`src/rtl/reu_pkg.sv`:
```
// REU DMA sequencer shared types.
// Transfer type encodings and sequencer states.
package reu_pkg;

  typedef enum logic [1:0] {
    TT_STASH  = 2'b00,
    TT_FETCH  = 2'b01,
    TT_RSVD   = 2'b10,
    TT_VERIFY = 2'b11
  } ttype_e;

  typedef enum logic [2:0] {
    ST_IDLE,
    ST_PRIME,
    ST_XFER,
    ST_DRAIN,
    ST_DONE
  } seq_e;

endpackage

```
`src/rtl/reu_phi2_edge.sv`:
```
// PHI2 synchroniser for the C8M domain.
// Two sync flops plus one history flop give rise/fall strobes.
module reu_phi2_edge (
  input  logic clk,
  input  logic rst_n,
  input  logic phi2,
  output logic rise,
  output logic fall
);

  logic [2:0] sh;

  // shift PHI2 through sync and history stages
  always_ff @(posedge clk or negedge rst_n) begin
    if (!rst_n) sh <= '0;
    else        sh <= {sh[1:0], phi2};
  end

  assign rise = sh[1] & ~sh[2];
  assign fall = ~sh[1] & sh[2];

endmodule

```
`src/rtl/reu_dma_seq.sv`:
```
// REU DMA sequencer: steps C64/REU/length counters per PHI2
// and issues SDRAM commands plus C64 bus controls.
module reu_dma_seq
  import reu_pkg::*;
#(
  parameter int AW = 24
) (
  input  logic        C8M,
  input  logic        nRESET,
  input  logic        PHI2,
  input  logic        GO,
  input  logic [1:0]  TTYPE,
  input  logic        AUTOLOAD,
  input  logic        FIXC64,
  input  logic        FIXREU,
  input  logic [15:0] C64BASE,
  input  logic [23:0] REUBASE,
  input  logic [15:0] LENBASE,
  input  logic        BA,
  input  logic [7:0]  D64,
  input  logic [7:0]  RDD,
  output logic        RDCMD,
  output logic        WRCMD,
  output logic [23:0] A,
  output logic [15:0] C64A,
  output logic        C64WE,
  output logic        nDMA,
  output logic        BUSY,
  output logic        DONE,
  output logic        VERR,
  output logic [15:0] CURC64,
  output logic [23:0] CURREU,
  output logic [15:0] CURLEN
);

  localparam logic [AW-1:0] REU_ONE = AW'(1);

  seq_e          state, nstate;
  ttype_e        tt, tt_in;
  logic          rise, fall;
  logic          pend, start, vchk, mism, act, last;
  logic          autold, fixc, fixr;
  logic [15:0]   c64c, lenc;
  logic [AW-1:0] reuc;
  logic          n_rd, n_wr, n_we, n_ndma, n_busy;
  logic [23:0]   n_a;
  logic [15:0]   n_c64a;

  reu_phi2_edge u_edge (
    .clk   (C8M),
    .rst_n (nRESET),
    .phi2  (PHI2),
    .rise  (rise),
    .fall  (fall)
  );

  assign tt_in = ttype_e'(TTYPE);
  assign start = pend | GO;
  assign act   = (state == ST_XFER) && BA;
  assign last  = (lenc == 16'd1);
  assign mism  = fall && vchk && (D64 != RDD);

  assign CURC64 = c64c;
  assign CURREU = 24'(reuc);
  assign CURLEN = lenc;

  // state register
  always_ff @(posedge C8M or negedge nRESET) begin
    if (!nRESET) state <= ST_IDLE;
    else         state <= nstate;
  end

  // next-state: PHI2-rise stepping, verify abort on PHI2 fall
  always_comb begin
    nstate = state;
    if (mism) begin
      nstate = ST_DONE;
    end else if (rise) begin
      unique case (state)
        ST_IDLE: begin
          if (start) begin
            unique case (1'b1)
              tt_in == TT_STASH: nstate = ST_XFER;
              tt_in == TT_RSVD:  nstate = ST_DONE;
              default:           nstate = ST_PRIME;
            endcase
          end
        end
        ST_PRIME: nstate = ST_XFER;
        ST_XFER: begin
          if (BA && last)
            nstate = (tt == TT_STASH) ? ST_DRAIN : ST_DONE;
        end
        ST_DRAIN: nstate = ST_DONE;
        ST_DONE:  nstate = ST_IDLE;
        default:  nstate = ST_IDLE;
      endcase
    end
  end

  // output values to be latched at the next PHI2 rise
  always_comb begin
    n_rd   = 1'b0;
    n_wr   = 1'b0;
    n_we   = 1'b0;
    n_a    = A;
    n_c64a = C64A;
    n_ndma = nDMA;
    n_busy = BUSY;
    unique case (state)
      ST_IDLE: begin
        if (start) begin
          n_ndma = 1'b0;
          n_busy = 1'b1;
        end
      end
      ST_PRIME: begin
        n_rd = 1'b1;
        n_a  = 24'(reuc);
      end
      ST_XFER: begin
        if (BA) begin
          n_c64a = c64c;
          if (tt == TT_STASH) begin
            n_wr = 1'b1;
            n_a  = 24'(reuc);
          end else begin
            n_we = (tt == TT_FETCH);
            if (!last) begin
              n_rd = 1'b1;
              n_a  = 24'(reuc);
            end
          end
        end
      end
      ST_DRAIN: n_wr = 1'b1;
      ST_DONE: begin
        n_ndma = 1'b1;
        n_busy = 1'b0;
      end
      default: ;
    endcase
  end

  // registered outputs, DONE pulse and sticky verify error
  always_ff @(posedge C8M or negedge nRESET) begin
    if (!nRESET) begin
      RDCMD <= 1'b0;
      WRCMD <= 1'b0;
      C64WE <= 1'b0;
      A     <= '0;
      C64A  <= '0;
      nDMA  <= 1'b1;
      BUSY  <= 1'b0;
      DONE  <= 1'b0;
      VERR  <= 1'b0;
    end else begin
      DONE <= rise && (state == ST_DONE);
      if (rise) begin
        RDCMD <= n_rd;
        WRCMD <= n_wr;
        C64WE <= n_we;
        A     <= n_a;
        C64A  <= n_c64a;
        nDMA  <= n_ndma;
        BUSY  <= n_busy;
        if (state == ST_IDLE && start) VERR <= 1'b0;
      end else if (mism) begin
        VERR <= 1'b1;
      end
    end
  end

  // start request latch and verify-compare arm flag
  always_ff @(posedge C8M or negedge nRESET) begin
    if (!nRESET) begin
      pend <= 1'b0;
      vchk <= 1'b0;
    end else begin
      if (rise && state == ST_IDLE) pend <= 1'b0;
      else if (GO && state == ST_IDLE) pend <= 1'b1;
      if (rise) vchk <= act && (tt == TT_VERIFY);
      else if (fall) vchk <= 1'b0;
    end
  end

  // address and length counters, options captured at start
  always_ff @(posedge C8M or negedge nRESET) begin
    if (!nRESET) begin
      c64c   <= '0;
      reuc   <= '0;
      lenc   <= '0;
      tt     <= TT_STASH;
      autold <= 1'b0;
      fixc   <= 1'b0;
      fixr   <= 1'b0;
    end else if (rise) begin
      unique case (state)
        ST_IDLE: begin
          if (start) begin
            c64c   <= C64BASE;
            reuc   <= REUBASE[AW-1:0];
            lenc   <= LENBASE;
            tt     <= tt_in;
            autold <= AUTOLOAD;
            fixc   <= FIXC64;
            fixr   <= FIXREU;
          end
        end
        ST_PRIME: begin
          if (!fixr) reuc <= reuc + REU_ONE;
        end
        ST_XFER: begin
          if (BA) begin
            lenc <= lenc - 16'd1;
            if (!fixc) c64c <= c64c + 16'd1;
            if (!fixr && (tt == TT_STASH || !last))
              reuc <= reuc + REU_ONE;
          end
        end
        ST_DONE: begin
          if (autold) begin
            c64c <= C64BASE;
            reuc <= REUBASE[AW-1:0];
            lenc <= LENBASE;
          end
        end
        default: ;
      endcase
    end
  end

endmodule

```
`config.mk`:
```
export PLATFORM = asap7
export DESIGN_NAME = reu_dma_seq
export DESIGN_NICKNAME = d
export VERILOG_FILES = /design/src/rtl/reu_pkg.sv /design/src/rtl/reu_phi2_edge.sv /design/src/rtl/reu_dma_seq.sv
export SDC_FILE = /design/constraint.sdc
export NUM_CORES = 1
export LEC_CHECK = 0
export ABC_AREA = 0
export BUFFER_PORTS_ARGS = -buffer_cell BUFx4_ASAP7_75t_R
export CORE_MARGIN = 1
export CORE_UTILIZATION = 45
export CORNER = TC
export DETAILED_ROUTE_END_ITERATION = 10
export PLACE_DENSITY = 0.72
export RECOVER_POWER = 25
export SETUP_SLACK_MARGIN = 30.0
export SLEW_MARGIN = 0
export SYNTH_ARGS = -nofsm -noshare
export SYNTH_HDL_FRONTEND = slang
export SYNTH_SLANG_ARGS = --single-unit
```
`constraint.sdc`:
```
# times in ps, capacitances in fF
create_clock -name C8M -period 340 [get_ports C8M]
set_input_delay 17 -clock C8M [delete_from_list [all_inputs] [get_ports C8M]]
set_output_delay 17 -clock C8M [all_outputs]
set_load 2 [all_outputs]
```
`asap7_excerpts/config.mk`:
```
# From asap7/config.mk (excerpt)
# A value set with ?= is a default, which the design's own settings replace.
export DONT_USE_CELLS          = *x1p*_ASAP7* *xp*_ASAP7*
export DONT_USE_CELLS          += SDF* ICG*
export IO_PLACER_H             ?= M4
export IO_PLACER_V             ?= M5
export MIN_ROUTING_LAYER       ?= M2
export MIN_CLK_ROUTING_LAYER   ?= M4
export MAX_ROUTING_LAYER       ?= M7
```
`asap7_excerpts/tech.lef`:
```
# From asap7/lef/asap7_tech_1x_201209.lef (excerpt)
LAYER M2
  TYPE ROUTING ;
  DIRECTION HORIZONTAL ;
  WIDTH 0.018 ;
  PITCH 0.045 0.036 ;
END M2
LAYER M3
  TYPE ROUTING ;
  DIRECTION VERTICAL ;
  PITCH 0.036 ;
  WIDTH 0.018 ;
END M3
LAYER M4
  TYPE ROUTING ;
  DIRECTION HORIZONTAL ;
  PITCH 0.048 ;
  WIDTH 0.024 ;
END M4
LAYER M5
  TYPE ROUTING ;
  DIRECTION VERTICAL ;
  PITCH 0.048 ;
  WIDTH 0.024 ;
END M5
LAYER M6
  TYPE ROUTING ;
  DIRECTION HORIZONTAL ;
  PITCH 0.064 ;
  WIDTH 0.032 ;
END M6
LAYER M7
  TYPE ROUTING ;
  DIRECTION VERTICAL ;
  PITCH 0.064 ;
  WIDTH 0.032 ;
  TYPE ROUTING ;
  DIRECTION VERTICAL ;
END M7
# From asap7/lef/asap7sc7p5t_28_R_1x_220121a.lef (excerpt)
SITE asap7sc7p5t
  CLASS CORE ;
  SIZE 0.054 BY 0.270 ;
END asap7sc7p5t
```
`asap7_excerpts/setRC.tcl`:
```
# From asap7/setRC.tcl (excerpt)
# kohm/um and fF/um, for estimates until the routed wires are extracted.
set_layer_rc -layer M2 -resistance 4.62311E-02 -capacitance 1.84542E-01
set_layer_rc -layer M3 -resistance 3.63251E-02 -capacitance 1.53955E-01
set_layer_rc -layer M4 -resistance 2.03083E-02 -capacitance 1.89434E-01
set_layer_rc -layer M5 -resistance 1.93005E-02 -capacitance 1.71593E-01
set_layer_rc -layer M6 -resistance 1.18619E-02 -capacitance 1.76146E-01
set_layer_rc -layer M7 -resistance 1.25311E-02 -capacitance 1.47030E-01
set_wire_rc -signal -resistance 3.23151E-02 -capacitance 1.73323E-01
set_wire_rc -clock -resistance 5.13971E-02 -capacitance 1.44549E-01
```
`asap7_excerpts/cells.lib`:
```
/* Parts of the Liberty data used for synthesis and timing (excerpt, values as in the source). It
   holds, for a selection of cell families, the type with the most instances after synthesis of the
   first run. Some cells of the worst setup path after synthesis of the first run are included. Some
   of that path's arcs have their delay table, in full. Units and nominal conditions, the same in
   each file, are given once. Other cells, attributes and tables are omitted. */
/* asap7/lib/NLDM/asap7sc7p5t_AO_RVT_TT_nldm_211120.lib.gz */
library (asap7sc7p5t_AO_RVT_TT_nldm_211120) {
  delay_model : table_lookup;
  capacitive_load_unit (1,ff);
  leakage_power_unit : "1pW";
  time_unit : "1ps";
  voltage_unit : "1V";
  input_threshold_pct_fall : 50;
  input_threshold_pct_rise : 50;
  nom_temperature : 25;
  nom_voltage : 0.7;
  output_threshold_pct_fall : 50;
  output_threshold_pct_rise : 50;
  slew_lower_threshold_pct_fall : 10;
  slew_lower_threshold_pct_rise : 10;
  slew_upper_threshold_pct_fall : 90;
  slew_upper_threshold_pct_rise : 90;
  operating_conditions (PVT_0P7V_25C) {
    process : 1;
    temperature : 25;
    voltage : 0.7;
  }
  cell (AO21x1_ASAP7_75t_R) {
    area : 0.08748;
    leakage_power () {
      value : 121.333;
    }
    pin (Y) {
      direction : output;
      function : "(A1 * A2) + (B)";
      max_capacitance : 46.08;
    }
    pin (A1) {
      direction : input;
      capacitance : 0.556025;
      rise_capacitance : 0.556025;
      fall_capacitance : 0.547479;
    }
    pin (A2) {
      direction : input;
      capacitance : 0.57002;
      rise_capacitance : 0.57002;
      fall_capacitance : 0.56961;
    }
    pin (B) {
      direction : input;
      capacitance : 0.570737;
      rise_capacitance : 0.56451;
      fall_capacitance : 0.570737;
    }
  }
}
/* asap7/lib/NLDM/asap7sc7p5t_INVBUF_RVT_TT_nldm_220122.lib.gz */
library (asap7sc7p5t_INVBUF_RVT_TT_nldm_211120) {
  lu_table_template (delay_template_7x7_x1) {
    variable_1 : input_net_transition;
    variable_2 : total_output_net_capacitance;
  }
  cell (BUFx6f_ASAP7_75t_R) {
    area : 0.1458;
    pin (Y) {
      direction : output;
      function : "A";
      max_capacitance : 184.32;
      timing () {
        related_pin : "A";
        timing_sense : positive_unate;
        timing_type : combinational;
        cell_fall (delay_template_7x7_x1) {
          index_1 ("5, 10, 20, 40, 80, 160, 320");
          index_2 ("2.88, 5.76, 11.52, 23.04, 46.08, 92.16, 184.32");
          values ( \
            "15.8558, 18.1043, 21.8641, 28.5753, 41.4033, 66.7055, 117.228", \
            "17.6858, 19.9362, 23.7036, 30.4251, 43.2495, 68.5685, 119.083", \
            "21.2604, 23.4789, 27.2467, 33.9522, 46.7578, 72.028, 122.543", \
            "27.2737, 29.6023, 33.501, 40.2615, 53.0502, 78.4474, 128.971", \
            "35.5785, 38.1133, 42.1747, 49.1103, 61.9839, 87.2891, 137.748", \
            "46.8189, 49.6562, 54.0969, 61.3466, 74.2953, 99.6163, 150.213", \
            "62.2754, 65.5446, 70.569, 78.3292, 91.6669, 116.761, 167" \
          );
        }
      }
    }
    pin (A) {
      direction : input;
      capacitance : 1.20287;
      rise_capacitance : 1.20169;
      fall_capacitance : 1.20287;
    }
  }
  cell (INVx1_ASAP7_75t_R) {
    area : 0.04374;
    leakage_power () {
      value : 51.1588;
    }
    pin (Y) {
      direction : output;
      function : "!A";
      max_capacitance : 46.08;
    }
    pin (A) {
      direction : input;
      capacitance : 0.619928;
      rise_capacitance : 0.619928;
      fall_capacitance : 0.619647;
    }
  }
}
/* asap7/lib/NLDM/asap7sc7p5t_OA_RVT_TT_nldm_211120.lib.gz */
library (asap7sc7p5t_OA_RVT_TT_nldm_211120) {
  cell (OA21x2_ASAP7_75t_R) {
    area : 0.10206;
    leakage_power () {
      value : 177.822;
    }
    pin (Y) {
      direction : output;
      function : "(A1 * B) + (A2 * B)";
      max_capacitance : 92.16;
    }
    pin (A1) {
      direction : input;
      capacitance : 0.554684;
      rise_capacitance : 0.547145;
      fall_capacitance : 0.554684;
    }
    pin (A2) {
      direction : input;
      capacitance : 0.584891;
      rise_capacitance : 0.583924;
      fall_capacitance : 0.584891;
    }
    pin (B) {
      direction : input;
      capacitance : 0.572654;
      rise_capacitance : 0.572654;
      fall_capacitance : 0.565111;
    }
  }
}
/* asap7/lib/NLDM/asap7sc7p5t_SEQ_RVT_TT_nldm_220123.lib */
library (asap7sc7p5t_SEQ_RVT_TT_nldm_220123) {
  cell (DFFASRHQNx1_ASAP7_75t_R) {
    area : 0.37908;
    leakage_power () {
      value : 288.555;
    }
    pin (QN) {
      direction : output;
      function : "IQN";
      max_capacitance : 46.08;
    }
    pin (CLK) {
      direction : input;
      capacitance : 0.462899;
      rise_capacitance : 0.462899;
      fall_capacitance : 0.461096;
    }
    pin (D) {
      direction : input;
      capacitance : 0.561679;
      rise_capacitance : 0.561679;
      fall_capacitance : 0.558755;
    }
    pin (RESETN) {
      direction : input;
      capacitance : 0.73979;
      rise_capacitance : 0.73979;
      fall_capacitance : 0.737324;
    }
    pin (SETN) {
      direction : input;
      capacitance : 1.07945;
      rise_capacitance : 1.07724;
      fall_capacitance : 1.07945;
    }
    ff (IQN,IQNN) {
      clear : "!SETN";
      clocked_on : "CLK";
      next_state : "!D";
      preset : "!RESETN";
    }
  }
}
/* asap7/lib/NLDM/asap7sc7p5t_SIMPLE_RVT_TT_nldm_211120.lib.gz */
library (asap7sc7p5t_SIMPLE_RVT_TT_nldm_211120) {
  lu_table_template (delay_template_7x7_x1) {
    variable_1 : input_net_transition;
    variable_2 : total_output_net_capacitance;
  }
  cell (OR4x1_ASAP7_75t_R) {
    area : 0.10206;
    leakage_power () {
      value : 88.8269;
    }
    pin (Y) {
      direction : output;
      function : "(A) + (B) + (C) + (D)";
      max_capacitance : 46.08;
    }
    pin (A) {
      direction : input;
      capacitance : 0.596175;
      rise_capacitance : 0.596175;
      fall_capacitance : 0.592498;
    }
    pin (B) {
      direction : input;
      capacitance : 0.551855;
      rise_capacitance : 0.541074;
      fall_capacitance : 0.551855;
    }
    pin (C) {
      direction : input;
      capacitance : 0.547777;
      rise_capacitance : 0.537029;
      fall_capacitance : 0.547777;
    }
    pin (D) {
      direction : input;
      capacitance : 0.567232;
      rise_capacitance : 0.554792;
      fall_capacitance : 0.567232;
    }
  }
  cell (OR5x1_ASAP7_75t_R) {
    area : 0.11664;
    pin (Y) {
      direction : output;
      function : "(A) + (B) + (C) + (D) + (E)";
      max_capacitance : 46.08;
      timing () {
        related_pin : "E";
        timing_sense : positive_unate;
        timing_type : combinational;
        cell_fall (delay_template_7x7_x1) {
          index_1 ("5, 10, 20, 40, 80, 160, 320");
          index_2 ("0.72, 1.44, 2.88, 5.76, 11.52, 23.04, 46.08");
          values ( \
            "45.4282, 49.9858, 57.2298, 69.0952, 89.6148, 127.793, 202.651", \
            "46.5301, 51.051, 58.3369, 70.1981, 90.7104, 128.885, 203.747", \
            "48.4148, 52.9409, 60.2208, 72.0801, 92.6114, 130.787, 205.631", \
            "51.6454, 56.1852, 63.4548, 75.3126, 95.836, 134.026, 208.878", \
            "56.4926, 61.1164, 68.4875, 80.4544, 101.062, 139.182, 214.048", \
            "62.7173, 67.5539, 75.1443, 87.3886, 108.389, 146.953, 221.826", \
            "71.0968, 76.2651, 84.3625, 97.1768, 118.579, 157.382, 232.573" \
          );
        }
      }
    }
    pin (A) {
      direction : input;
      capacitance : 0.516661;
      rise_capacitance : 0.516661;
      fall_capacitance : 0.515297;
    }
    pin (B) {
      direction : input;
      capacitance : 0.469667;
      rise_capacitance : 0.458156;
      fall_capacitance : 0.469667;
    }
    pin (C) {
      direction : input;
      capacitance : 0.468006;
      rise_capacitance : 0.456165;
      fall_capacitance : 0.468006;
    }
    pin (D) {
      direction : input;
      capacitance : 0.468636;
      rise_capacitance : 0.457041;
      fall_capacitance : 0.468636;
    }
    pin (E) {
      direction : input;
      capacitance : 0.505944;
      rise_capacitance : 0.493509;
      fall_capacitance : 0.505944;
    }
  }
}
```
Word level (Yosys, flattened, before mapping)
Cells that the tools add are included. W data, S select, Z words.

Bitwise operators: 5. Multiplexer cells: 47. Reductions and logical operators: 32. Add/sub/neg operators: 3. Equal/unequal tests: 19.

Operators with widths (count): $mux W24 (8); $mux W16 (7); $pmux W16 S3 (2); $pmux W24 S4 (1); $pmux W24 S2 (1); $add A24 B1 Y24 const B (1); $mux W1 (17); $add A16 B1 Y16 const B (1); $eq A16 B1 Y1 const B (1); $sub A16 B1 Y16 const B (1); $mux W3 (5); $pmux W3 S4 (1); $reduce_and A3 Y1 (4); $logic_and A1 B1 Y1 (10); $ne A2 B2 Y1 const B (5); $reduce_bool A2 Y1 (5); $ne A8 B8 Y1 (1); $pmux W1 S2 (4); $reduce_and A7 Y1 (1); $eq A3 B2 Y1 const B (2); $ne A3 B2 Y1 const B (2); $pmux W3 S2 (1); $reduce_and A6 Y1 (1); $reduce_and A5 Y1 (1); 17 further kinds (23).

Bits in registers: 116. Output and inout bits: 103. Word-level logic and storage cells: 126. Bits of input ports: 82.

Depth between registers and ports, before layout
Gate-level depths: netlist of the first run.

Word-level depth: 7. Gate-level depth with buffers: 8. Gate-level depth less buffers: 5.

Cells and area by module
Synthesis of the first run repeated with hierarchy kept, for this count alone.

Cell total of the unflattened synthesis: 714. Area, all modules: 97.001 um^2.

By module, submodules not included: reu_dma_seq (instances 1, cells each 706, seq. area each 42.836 um^2, area an instance 95.455 um^2); reu_phi2_edge (instances 1, cells each 8, seq. area each 1.137 um^2, area an instance 1.545 um^2).

Least setup slack after synthesis of the first run
Ideal clock, no wire load.

Path kind: reg2reg. Start: reg reuc[0] (netlist: CURREU[0]). End: reg reuc[23] (netlist: CURREU[23]). Setup slack: 24.6 ps. Buffers on the path: 1. Setup time: 28.2 ps. Cell stages (with the launch flop): 7. Clock period less this slack: 315.4 ps. Data arrival time: 287.2 ps. Cells stage by stage: DFFASRHQNx1 > OR5x1 > OR4x1 > BUFx6f > OA31x2 > OR4x1 > AOI22x1.

Word-level cells in the longest chain between the ends: 4. Elaborated cells between the ends (all ways): 5.

Ends and longest elaborated chain: from (decl) (line reu_dma_seq.sv:44) `logic [AW-1:0] reuc;`; from (signal assigned) (line reu_dma_seq.sv:202) `reuc <= REUBASE[AW-1:0];`; from (signal assigned) (line reu_dma_seq.sv:211) `if (!fixr) reuc <= reuc + REU_ONE;`; from (signal assigned) (line reu_dma_seq.sv:218) `reuc <= reuc + REU_ONE;`; $add A24 B1 Y24 * (line reu_dma_seq.sv:211, reu_dma_seq.sv:218); $mux W24 (line reu_dma_seq.sv:217) `if (!fixr && (tt == TT_STASH || !last))`; $mux W24 (line reu_dma_seq.sv:214) `if (BA) begin`; $pmux W24 S4 * (line reu_dma_seq.sv:198) `unique case (state)`.

Every way passes the cells marked *; elsewhere a longest branch is shown, timed or not. The select of a mux whose other input is x is not followed. A chain may end at the register's enable or synchronous reset.

Worst setup path after layout of the first run
Start: reg state[0]. End: reg c64c[0] (netlist: CURC64[0]).

Word-level cells in the longest chain between the ends: 3. Elaborated cells between the ends (all ways): 10.

Ends and longest elaborated chain: from (decl) (line reu_dma_seq.sv:38) `seq_e state, nstate;`; from (signal assigned) (line reu_dma_seq.sv:70) `else state <= nstate;`; $eq A3 B2 Y1, or another cell as far along (line reu_dma_seq.sv:198); $ne A2 B2 Y1 (no source line) or $reduce_bool A3 Y1 (tied branches); $reduce_and A6 Y1 (no source line); to (signal assigned) (line reu_dma_seq.sv:216) `if (!fixc) c64c <= c64c + 16'd1;`; to (decl) (line reu_dma_seq.sv:43) `logic [15:0] c64c, lenc;`.

Parallel ways exist; a longest one is shown, timed or not.

Use of the excerpt's cells after synthesis of the first run
Cells by type: INVx1 (count 127, total area 5.555 um^2); DFFASRHQNx1 (count 116, total area 43.973 um^2); OA21x2 (count 73, total area 7.450 um^2); AO21x1 (count 60, total area 5.249 um^2); OR4x1 (count 48, total area 4.899 um^2); OR5x1 (count 10, total area 1.166 um^2); BUFx6f (count 2, total area 0.292 um^2); types not in the excerpt (33) (count 333, total area 35.152 um^2); all cells (count 769, total area 103.737 um^2).

Slew, load and delay along the worst setup path after synthesis of the first run
Ideal clock, no wire load.

Path kind: reg2reg. Launch clock arrival: 0.0 ps.

Arc by arc: DFFASRHQNx1 (arc CLK to QN, edge in and out rise to fall, slew at the input 0.0 ps, fanout 7, output load 3.87 fF, arc delay 70.1 ps, output arrival 70.1 ps); OR5x1 (arc E to Y, edge in and out fall to fall, slew at the input 44.4 ps, fanout 5, output load 2.74 fF, arc delay 63.3 ps, output arrival 133.4 ps); OR4x1 (arc D to Y, edge in and out fall to fall, slew at the input 30.7 ps, fanout 3, output load 2.26 fF, arc delay 49.2 ps, output arrival 182.6 ps); BUFx6f (arc A to Y, edge in and out fall to fall, slew at the input 25.0 ps, fanout 10, output load 6.98 fF, arc delay 25.8 ps, output arrival 208.4 ps); OA31x2 (arc A2 to Y, edge in and out fall to fall, slew at the input 13.0 ps, fanout 1, output load 0.57 fF, arc delay 23.7 ps, output arrival 232.1 ps); OR4x1 (arc D to Y, edge in and out fall to fall, slew at the input 10.4 ps, fanout 1, output load 1.21 fF, arc delay 40.5 ps, output arrival 272.6 ps); AOI22x1 (arc A2 to Y, edge in and out fall to rise, slew at the input 17.6 ps, fanout 1, output load 0.56 fF, arc delay 14.5 ps, output arrival 287.2 ps).

Data arrival time: 287.2 ps. Data required time: 311.8 ps. Setup slack: 24.6 ps.

==> impl_metrics.env, run 1 <==
export IMPL_synthCells=769
export IMPL_final_min_clock_period_ps=308
export IMPL_maxCapViolCount=0
export IMPL_worstPathRequired_ps=417
export IMPL_critical_path_class="reg2reg"
export IMPL_grt_m2_usage_pct=25.5
export IMPL_synth_compound_area_share_pct=27.0
export IMPL_n_antenna_cell=0
export IMPL_core_area_um2=225
export IMPL_switchingPower_w=0.00109
export IMPL_final_hold_viol_count=0
export IMPL_area_delta_synth_final_pct=42.3
export IMPL_slowest_delay_ps=64
export IMPL_slew_headroom_pct=19.7
export IMPL_critPathArrivalTime_ps=385
export IMPL_cts_sink_count=116
export IMPL_avgSynthCellArea_um2=0.135
export IMPL_drive_gt1_share_pct=44.0
export IMPL_cellPowerDensity_mw_per_mm2=19700
export IMPL_clk_pin_slew_ps=16
export IMPL_die_x_um=17.2
export IMPL_grt_m3_usage_pct=22.2
export IMPL_numCtsBuffers=17
export IMPL_power_leakage_nw=114
export IMPL_skew_ps=5.80
export IMPL_slew_viol_final=0
export IMPL_grt_ovfl_total=0
export IMPL_die_h_um=17.2
export IMPL_htree_levels=4
export IMPL_ys_ff_latch=116
export IMPL_rsz0062_at_grt="yes"
export IMPL_tightest_slew_ps=257
export IMPL_setup_violations=0
export IMPL_clock_latency_ps=83
export IMPL_synth_largest_area_cell="DFFASRHQNx1"
export IMPL_gp_congestion=0.579
export IMPL_r2r_worst_path_cells=7
export IMPL_cts_tree="done"
export IMPL_vias_per_cell=6.96
export IMPL_grt_pass1_vias=8803
export IMPL_root_buffer="BUFx4"
export IMPL_wl_per_cell_um=2.01
export IMPL_netlist_area_leader_share_pct=42.4
export IMPL_vdd_drop_max_mv=7.03
export IMPL_fmax_ghz=3.24
export IMPL_r2r_start="state[0]"
export IMPL_intPower_w=0.00181
export IMPL_r2r_end="CURC64[0]"
export IMPL_synth_distinct_cells=40
export IMPL_grt_pass1_wl_um=4310
export IMPL_utilization_pct=65.7
export IMPL_whs_path_depth=5
export IMPL_min_delay_start="C64BASE[7]"
export IMPL_ys_seq_area_share_pct=42.4
export IMPL_drt_first_pass_iters=4
export IMPL_end_kind="flop"
export IMPL_start_util_pct=46.2
export IMPL_cp_max_fo=23
export IMPL_cts_buffer_depth=2
export IMPL_min_to="CURC64[7]"
export IMPL_dieArea_um2=295
export IMPL_synth_xor_area_share_pct=1.55
export IMPL_num_vias=9338
export IMPL_crit_chain="BUFx6f > AND3x2 > AND3x1 > OR4x1 > BUFx6f > OR4x1 > OA211x2"
export IMPL_place_hpwl_um=1900
export IMPL_p_clk_share_pct=16.4
export IMPL_sw_frac_of_total_pct=37.6
export IMPL_final_nets=1302
export IMPL_combPwrFrac_pct=55.8
export IMPL_yosys_warnings=1
export IMPL_wl_um=2700
export IMPL_cp_start_kind="flop"
export IMPL_track_usage_pct=11.1
export IMPL_synth_simple_gate_area_share_pct=19.5
export IMPL_synth_fa_ha_area_share_pct=0.126
export IMPL_antenna_left=0
export IMPL_drtIter0Drc=208
export IMPL_r2r_slack_ps=32
export IMPL_slowest_stage="DFFASRHQNx1"
export IMPL_min_path_type="in2reg"
export IMPL_busiest_layer="M2"
export IMPL_io_pins=185
export IMPL_synth_comb_area_leader="compound AO/OA/AOI/OAI gates"
export IMPL_status="complete, no violations"
export IMPL_whs_ps=2.37
export IMPL_yosys_top_cells_area="DFFASRHQNx1 (42%), OA21x2 (7.2%), INVx1 (5.4%), AO21x1 (5.1%), OR4x1 (4.7%)"
export IMPL_num_rows=55
export IMPL_grt_max_degree=52
export IMPL_fin_setup_tns_ps=0
export IMPL_gr_usage_m4_pct=2.99
export IMPL_drc_errors=0
export IMPL_netlist_area_um2=104
export IMPL_seqPwrFrac_pct=27.7
export IMPL_placement_io_buffers=184
export IMPL_finalCritPeriodShare_pct=90.7
worst max-delay path by stage:
stage                 start  slack (ps)          to
2_1_floorplan      state[1]          31   CURLEN[4]
6_report           state[0]          32   CURC64[0]
3_3_place_gp   u_edge.sh[1]          20       A[19]
4_1_cts           CURREU[2]          31  CURREU[18]
5_1_grt            state[0]          24   CURC64[0]
3_5_place_dp   u_edge.sh[1]          13        A[2]
stage by stage:
step	power [W]	std cells	instance area, um2	setup WS [ps]
2_1_floorplan	0.00184	884	109	30.8
3_3_place_gp	0.00235	1171	131	19.6
3_5_place_dp	0.00236	1171	131	13.1
4_1_cts	0.00289	1330	147	31.1
5_1_grt	0.00300	1342	148	24.3
6_report	0.00290	1342	148	31.6
final cells by class:
type,instances,area (um2)
Inverter,127,5.55
Clock inverter,5,0.394
Tie cell,116,5.07
Sequential cell,116,44.0
Multi-Input combinational cell,473,50.4
Clock buffer,26,4.99
Tap cell,110,3.21
Fill cell,1219,76.9
Timing Repair Buffer,369,34.0
metal layers:
metal,vias to the layer above,wire [um],share of wire (%)
M7,-,0,0
M4,133,266,9.8
M3,696,1330,49
M2,5004,985,36
M1,3505,-,-
M6,0,0,0
M5,0,122,4.5
Yosys cell counts (all sizes together):
cell type  count
OR4           48
BUF           53
NAND2         30
TIEHI          1
DFFASRHQN    116
AO32          23
AND5           4
OR5           10
XNOR2          1
OAI22          8
OA22           2
AO33           2
AOI211         2
INV          127
XOR2           9
NOR3           2
NOR2          14
AOI22         16
OA31           2
AO22          16
AO221          1
OA211          7
AO21          60
OR3           30
OA21          73
OAI21         21
AOI21         15
OR2            8
NAND3          2
AND2          24
AND4          12
AO31           2
AND3          27
MAJ            1
placed cells by master (no fill, tap or decap), types with 3 or more instances in the layout:
cell type	Yosys	final
OR3x1	30	30
OR2x2	8	8
AO22x1	15	15
OA21x2	73	73
AO21x1	60	60
OR5x1	10	10
OAI22x1	8	8
BUFx2	40	134
BUFx10	0	21
AND2x2	24	23
OR4x1	48	46
NAND2x1	29	29
NOR2x1	14	14
OA211x2	7	7
OAI21x1	21	21
DFFASRHQNx1	116	116
AOI22x1	16	16
XOR2x2	9	9
AOI21x1	15	15
AND5x1	4	3
INVx1	127	127
AND3x1	24	23
BUFx8	0	3
TIEHIx1	1	116
BUFx3	11	34
AND3x2	3	4
BUFx6f	2	16
INVx3	0	3
BUFx4	0	185
AND4x1	12	12
AO32x1	23	23
state kept, by name, summed over array words and instances (netlist names), 2 cells and up:
signal and flops:
CURLEN 16, C64A 16, CURREU 24, state 3, tt 2, A 24, u_edge.sh 3, CURC64 16
cells by family (layout without fill, tap and decap cells):
| kind of cell | count (synthesis) | count (layout) |
|---|---|---|
| other | 1 | 116 |
| DFF | 116 | 116 |
| and+or+nand+nor | 211 | 212 |
| AOI/OAI and AO/OA | 250 | 250 |
| xor gates and xnor gates | 10 | 10 |
| adders and majority gates | 1 | 1 |
| buffers and inverters | 180 | 527 |
critical path, delay by kind of cell, from the launching register on:
kind | cells | cell delay, ps
and+or+nand+nor | 4 | 139
DFF | 1 | 64
buffers and inverters | 2 | 58
AOI/OAI and AO/OA | 1 | 35
power groups by stage:
stage	Combinational (W)	Clock, W	Sequential (W)
CTS	0.00160	0.000480	0.000804
global placement	0.00154	0	0.000808
detailed placement	0.00155	0	0.000811
global route	0.00169	0.000494	0.000817
floorplan	0.00103	0	0.000813
finish	0.00162	0.000478	0.000805
repair_timing:
item | in CTS | in global routing
setup buffers | 3 | 5
endpoints found under the setup margin | 53 | 61
gates cloned | 1 | 0
resized for setup | 11 | 8
pin swaps | 2 | 3
hold buffers | 124 | 7
hold endpoints to repair | 118 | 7
No activity file was read; power rests on OpenSTA's default activity.
==> inputs of run 2 (changes only) <==
--- a/config.mk
+++ b/config.mk
@@ -5,7 +5,7 @@
 export SDC_FILE = /design/constraint.sdc
 export NUM_CORES = 1
 export LEC_CHECK = 0
-export ABC_AREA = 0
+export ABC_AREA = 1
 export BUFFER_PORTS_ARGS = -buffer_cell BUFx4_ASAP7_75t_R
 export CORE_MARGIN = 1
 export CORE_UTILIZATION = 45
==> run 2 against run 1 <==
Cell area grew 5.9%. Largest power group unchanged. Worst setup slack gained 0.51 ps. Critical path depth grew 1.
==> impl_metrics.env, run 2 <==
export IMPL_min_to="CURLEN[7]"
export IMPL_ys_ff_latch=116
export IMPL_antenna_left=0
export IMPL_min_delay_start="LENBASE[7]"
export IMPL_synth_common_cells="INVx1 (130), NAND2x1 (117), DFFASRHQNx1 (116), OAI21x1 (110), NOR2x1 (100)"
export IMPL_num_vias=8978
export IMPL_synth_most_common_cell="INVx1"
export IMPL_final_cells=1442
export IMPL_drt_first_pass_iters=4
export IMPL_layout_common_cells="BUFx4 (184), BUFx2 (142), INVx1 (130), DFFASRHQNx1 (116), TIEHIx1 (116)"
export IMPL_cp_start_kind="flop"
export IMPL_wl_m2_um=911
export IMPL_slew_headroom_pct=29.2
export IMPL_grt_pass1_wl_um=4080
export IMPL_start_util_pct=45.8
export IMPL_slowest_stage="DFFASRHQNx1"
export IMPL_grt_max_degree=45
export IMPL_async_reset_ff_share_pct=100
export IMPL_cellPowerDensity_mw_per_mm2=18600
export IMPL_dieArea_um2=321
export IMPL_final_min_clock_period_ps=308
export IMPL_grt_ovfl_total=0
export IMPL_track_usage_pct=9.73
export IMPL_highest_layer="M5"
export IMPL_cts_buffer_depth=2
export IMPL_drc_errors=0
export IMPL_die_h_um=17.9
export IMPL_drive_gt1_share_pct=37.9
export IMPL_power_leakage_nw=118
export IMPL_slew_viol_final=0
export IMPL_r2r_slack_ps=32
export IMPL_ys_seq_area_share_pct=38.6
export IMPL_cts_tree="done"
export IMPL_drtIter0Drc=181
export IMPL_clock_latency_ps=85
export IMPL_maxCapViolCount=0
export IMPL_yosys_warnings=1
export IMPL_fmax_ghz=3.25
export IMPL_final_common_cell="BUFx4"
export IMPL_dp_cells=1266
export IMPL_worstPathRequired_ps=415
export IMPL_crit_chain="BUFx3 > AND3x4 > AO21x2 > NOR2x2 > OAI21x1 > BUFx8 > NAND2x1 > OAI21x1"
export IMPL_utilization_pct=62.9
export IMPL_cts_sink_count=116
export IMPL_min_path_type="in2reg"
export IMPL_ys_flop_type="DFFASRHQNx1"
export IMPL_fin_setup_tns_ps=0
export IMPL_routed_wl_m3_um=1280
export IMPL_critPathArrivalTime_ps=383
export IMPL_num_rows=58
export IMPL_vdd_drop_max_mv=6.97
export IMPL_placement_io_buffers=184
export IMPL_final_hold_viol_count=0
export IMPL_tightest_slew_ps=227
export IMPL_dp_slack_ps=9.37
export IMPL_vias_per_cell=6.23
export IMPL_r2r_start="state[2]"
export IMPL_root_buffer="BUFx4"
export IMPL_finalCritPeriodShare_pct=90.6
export IMPL_netlist_area_um2=114
export IMPL_core_area_um2=249
export IMPL_cp_max_fo=38
export IMPL_end_kind="flop"
export IMPL_wl_um=2560
export IMPL_clk_pin_slew_ps=14
export IMPL_critical_path_class="reg2reg"
export IMPL_yosys_top_cells_area="DFFASRHQNx1 (39%), OAI21x1 (11%), NAND2x1 (9.0%), NOR2x1 (7.7%), INVx1 (5.0%)"
export IMPL_fin_ws_ps=32.1
export IMPL_wl_m4_um=274
export IMPL_netlist_area_leader_share_pct=38.6
export IMPL_skew_ps=5.93
export IMPL_r2r_worst_path_cells=8
export IMPL_place_hpwl_um=1900
export IMPL_synth_distinct_cells=38
export IMPL_gp_congestion=0.583
export IMPL_rsz0062_at_grt="yes"
export IMPL_slowest_delay_ps=64
export IMPL_die_x_um=17.9
export IMPL_grt_pass1_vias=8567
export IMPL_setup_violations=0
export IMPL_numCtsBuffers=17
export IMPL_status="complete, no violations"
export IMPL_wl_per_cell_um=1.78
export IMPL_synth_largest_area_cell="DFFASRHQNx1"
export IMPL_power_w=0.00291
export IMPL_final_nets=1396
export IMPL_path_common_cell="OAI21x1"
export IMPL_n_antenna_cell=0
export IMPL_avgSynthCellArea_um2=0.132
export IMPL_area_delta_synth_final_pct=37.1
export IMPL_htree_levels=4
export IMPL_whs_path_depth=4
export IMPL_io_pins=185
export IMPL_synthCells=866
export IMPL_r2r_end="A[19]"
==> run 2: cell count changes in the layout (fill, tap and decap cells not counted), sizes merged, moves of 16 or more <==
cell,change
NAND2,+92
OAI21,+89
NOR2,+89
AOI21,+16
OR4,-48
AO32,-21
OA21,-45
==> run 2: layout make-up <==
class	instances	area, um2
clock buffers	25	4.55
clock inverters	6	0.496
fillers	1331	92.3
inverters	138	6.23
multi-input cells	570	60.1
flip-flops and latches	116	44.0
well taps	116	3.38
tie cells	116	5.07
repair buffers	355	32.5
==> run 2: cell families (layout without fill, tap and decap cells) <==
family	after synthesis	count (layout)	synth area share (%)
and+or+nand+nor	306	306	25.6
xor gates and xnor gates	31	31	4.36
DFF	116	116	38.6
buffers and inverters	179	524	9.03
AOI/OAI and AO/OA	233	233	22.4
other	1	116	0.0384
==> run 2: power breakdown <==
part	switching (W)	internal [W]	total (W)
sequential	0.000166	0.000641	0.000808
combinational	0.000889	0.000761	0.00165
clock	0.000174	0.000277	0.000451
total	0.00123	0.00168	0.00291
==> run 2: worst max path at each step <==
stage                     startpoint    endpoint  slack (ps)
after floorplan             state[2]  CURLEN[14]          44
after global placement      state[0]  CURREU[17]          14
after detailed placement    state[0]  CURREU[15]           9
after CTS                   state[1]  CURREU[20]          31
after global routing        state[1]  CURLEN[12]          26
final                       state[2]       A[19]          32
==> run 2: repair_timing <==
item / CTS / global route
hold endpoints to repair: 111 / 6
resized for setup: 2 / 15
cloned: 0 / 1
pin swaps: 0 / 2
setup buffers: 4 / 6
hold buffers: 128 / 6
setup endpoints to repair: 47 / 49
==> run 2: routing by layer <==
layer / up-vias / GRT usage (%)
M7: - / 0
M6: 0 / 0
M5: 0 / 3.06
M4: 119 / 3.07
M3: 533 / 19.9
M2: 4813 / 21.6
M1: 3513 / -
==> run 2: critical path: cells and delay by family, from the launching register on <==
family | cells | cell delay (ps)
AND/OR/NAND/NOR | 3 | 80
buffers and inverters | 2 | 68
AO/OA/AOI/OAI | 3 | 67
flip-flops | 1 | 64
==> run 2: metrics by stage <==
stage                     cell area (um2)  hold WS [ps]
after floorplan                       119         -9.67
after global placement                140          29.6
after detailed placement              140          29.6
after CTS                             155        0.0478
after global routing                  156         0.336
final                                 156          4.09
==> inputs of run 3 (changes only) <==
--- a/config.mk
+++ b/config.mk
@@ -8,10 +8,11 @@
 export ABC_AREA = 1
 export BUFFER_PORTS_ARGS = -buffer_cell BUFx4_ASAP7_75t_R
 export CORE_MARGIN = 1
-export CORE_UTILIZATION = 45
+export CORE_UTILIZATION = 57
 export CORNER = TC
 export DETAILED_ROUTE_END_ITERATION = 10
-export PLACE_DENSITY = 0.72
+export HOLD_SLACK_MARGIN = 6.0
+export PLACE_DENSITY = 0.86
 export RECOVER_POWER = 25
 export SETUP_SLACK_MARGIN = 30.0
 export SLEW_MARGIN = 0
==> run 3 against run 2 <==
Combinational power about the same. Worst setup slack improved by 2.3 ps. First-iteration DRC count decreased by 18%. Cell area increased by 0.39%. Clock power increased by 4%. Critical path depth decreased by 1. Critical path type unchanged. Fmax increased by 0.74%. Largest cell class unchanged. Hold slack improved by 7.8 ps. Via count increased by 2.9%. Total power increased by 1.5%. Flip-flop and latch count unchanged.
==> impl_metrics.env, run 3 (synthesized netlist as in run 2, its figures left out) <==
export IMPL_track_usage_pct=12.7
export IMPL_dp_cells=1253
export IMPL_setup_violations=0
export IMPL_drt_first_pass_iters=4
export IMPL_root_buffer="BUFx4"
export IMPL_die_x_um=16.1
export IMPL_end_kind="flop"
export IMPL_skew_ps=5.15
export IMPL_vias_per_cell=6.43
export IMPL_antenna_left=0
export IMPL_fin_setup_tns_ps=0
export IMPL_power_leakage_nw=119
export IMPL_cts_buffer_depth=2
export IMPL_grt_pass1_vias=8781
export IMPL_vdd_drop_max_mv=6.03
export IMPL_drc_errors=0
export IMPL_htree_levels=4
export IMPL_grt_max_degree=56
export IMPL_finalCritPeriodShare_pct=89.9
export IMPL_p_clk_share_pct=15.8
export IMPL_clock_latency_ps=83
export IMPL_drtIter0Drc=149
export IMPL_grt_pass1_wl_um=4310
export IMPL_maxCapViolCount=0
export IMPL_combPwrFrac_pct=56.7
export IMPL_slew_headroom_pct=10.4
export IMPL_wl_per_cell_um=1.87
export IMPL_area_delta_synth_final_pct=37.7
export IMPL_whs_ps=11.9
export IMPL_cellPowerDensity_mw_per_mm2=18800
export IMPL_rsz0062_at_grt="yes"
export IMPL_num_vias=9241
export IMPL_placement_io_buffers=184
export IMPL_cp_start_kind="flop"
export IMPL_final_hold_viol_count=0
export IMPL_seqPwrFrac_pct=27.5
export IMPL_final_nets=1404
export IMPL_cts_sink_count=116
export IMPL_design_area_um2=157
export IMPL_crit_chain="NOR2x1 > NAND2x2 > NOR2x1 > NAND2x2 > XOR2x2 > OA21x2 > OAI21x1"
export IMPL_utilization_pct=79.3
export IMPL_critical_path_class="reg2reg"
export IMPL_cp_max_fo=6
export IMPL_status="complete, no violations"
export IMPL_drive_gt1_share_pct=38.4
export IMPL_die_h_um=16.1
export IMPL_sw_frac_of_total_pct=42.4
export IMPL_num_rows=52
export IMPL_switchingPower_w=0.00125
export IMPL_core_area_um2=198
export IMPL_gp_congestion=0.565
export IMPL_slowest_delay_ps=74
export IMPL_worstPathRequired_ps=399
export IMPL_layout_common_cells="BUFx4 (185), BUFx2 (145), INVx1 (130), DFFASRHQNx1 (116), TIEHIx1 (116)"
export IMPL_cts_tree="done"
export IMPL_grt_ovfl_total=0
export IMPL_final_cells=1438
export IMPL_start_util_pct=57.6
export IMPL_place_hpwl_um=1870
export IMPL_dpl_cell_area_um2=139
export IMPL_clk_pin_slew_ps=14
export IMPL_startpoint="CURREU[0]"
export IMPL_min_delay_start="PHI2"
export IMPL_tightest_slew_ps=287
export IMPL_critPathArrivalTime_ps=365
export IMPL_n_antenna_cell=0
export IMPL_intPower_w=0.00170
export IMPL_io_pins=185
export IMPL_final_common_cell="BUFx4"
export IMPL_fmax_ghz=3.27
export IMPL_r2r_start="CURREU[0]"
export IMPL_dieArea_um2=261
export IMPL_final_min_clock_period_ps=306
export IMPL_slew_viol_final=0
export IMPL_wl_um=2690
export IMPL_slowest_stage="DFFASRHQNx1"
export IMPL_numCtsBuffers=17
export IMPL_min_path_type="in2reg"
[run 3: what timing repair did]
action / 4_1_cts / 5_1_grt
hold endpoints to repair: 124 / 1
endpoints found under the setup margin: 62 / 46
pin swaps: 2 / 4
resized for setup: 8 / 13
hold buffers: 140 / 1
setup buffers: 6 / 7
[run 3: final timing paths]
check / slack (ps) / depth (start not counted) / to
min in group asynchronous: 19 / 6 / nDMA
max: 34 / 7 / CURREU[14]
max reg2reg: 34 / 7 / CURREU[14]
min: 12 / 5 / u_edge.sh[0]
max in group asynchronous: 193 / 6 / CURLEN[14]
min reg2reg: 51 / 1 / u_edge.sh[1]
[run 3: final cells by class]
cell class	count	area, um2
Tie cell	116	5.07
Inverter	138	6.21
Fill cell	868	41.0
Clock inverter	5	0.423
Tap cell	104	3.03
Timing Repair Buffer	363	33.2
Clock buffer	26	4.86
Sequential cell	116	44.0
Multi-Input combinational cell	570	60.2
[run 3: worst max-delay path, delay by kind of cell, from the launching register on]
kind             cells  cell delay [ps]
flip-flops           1               74
AND/OR/NAND/NOR      4              135
AO/OA/AOI/OAI        2               38
XOR/XNOR             1               32
[run 3: metrics by stage]
| step | power (W) | worst slack [ps] |
|---|---|---|
| 3_3_place_gp | 0.00237 | 5.40 |
| 6_report | 0.00295 | 34.3 |
| 4_1_cts | 0.00292 | 30.8 |
| 3_5_place_dp | 0.00239 | -0.884 |
| 2_1_floorplan | 0.00197 | 44.1 |
| 5_1_grt | 0.00305 | 25.8 |
[run 3: metal layers]
| metal | wire length (um) | up-vias | track usage (%) |
|---|---|---|---|
| M3 | 1400 | 706 | 27.5 |
| M4 | 315 | 127 | 3.53 |
| M5 | 100 | 0 | 3.32 |
| M2 | 873 | 4879 | 27.5 |
| M1 | - | 3529 | - |
| M7 | 0 | - | 0 |
| M6 | 0 | 0 | 0 |
[run 3: power by group through the flow]
| stage | Sequential, W | Clock, W | Combinational [W] |
|---|---|---|---|
| finish | 0.000812 | 0.000467 | 0.00167 |
| global route | 0.000823 | 0.000481 | 0.00175 |
| CTS | 0.000810 | 0.000468 | 0.00164 |
| detailed placement | 0.000826 | 0 | 0.00156 |
| global placement | 0.000821 | 0 | 0.00155 |
| floorplan | 0.000791 | 0 | 0.00118 |
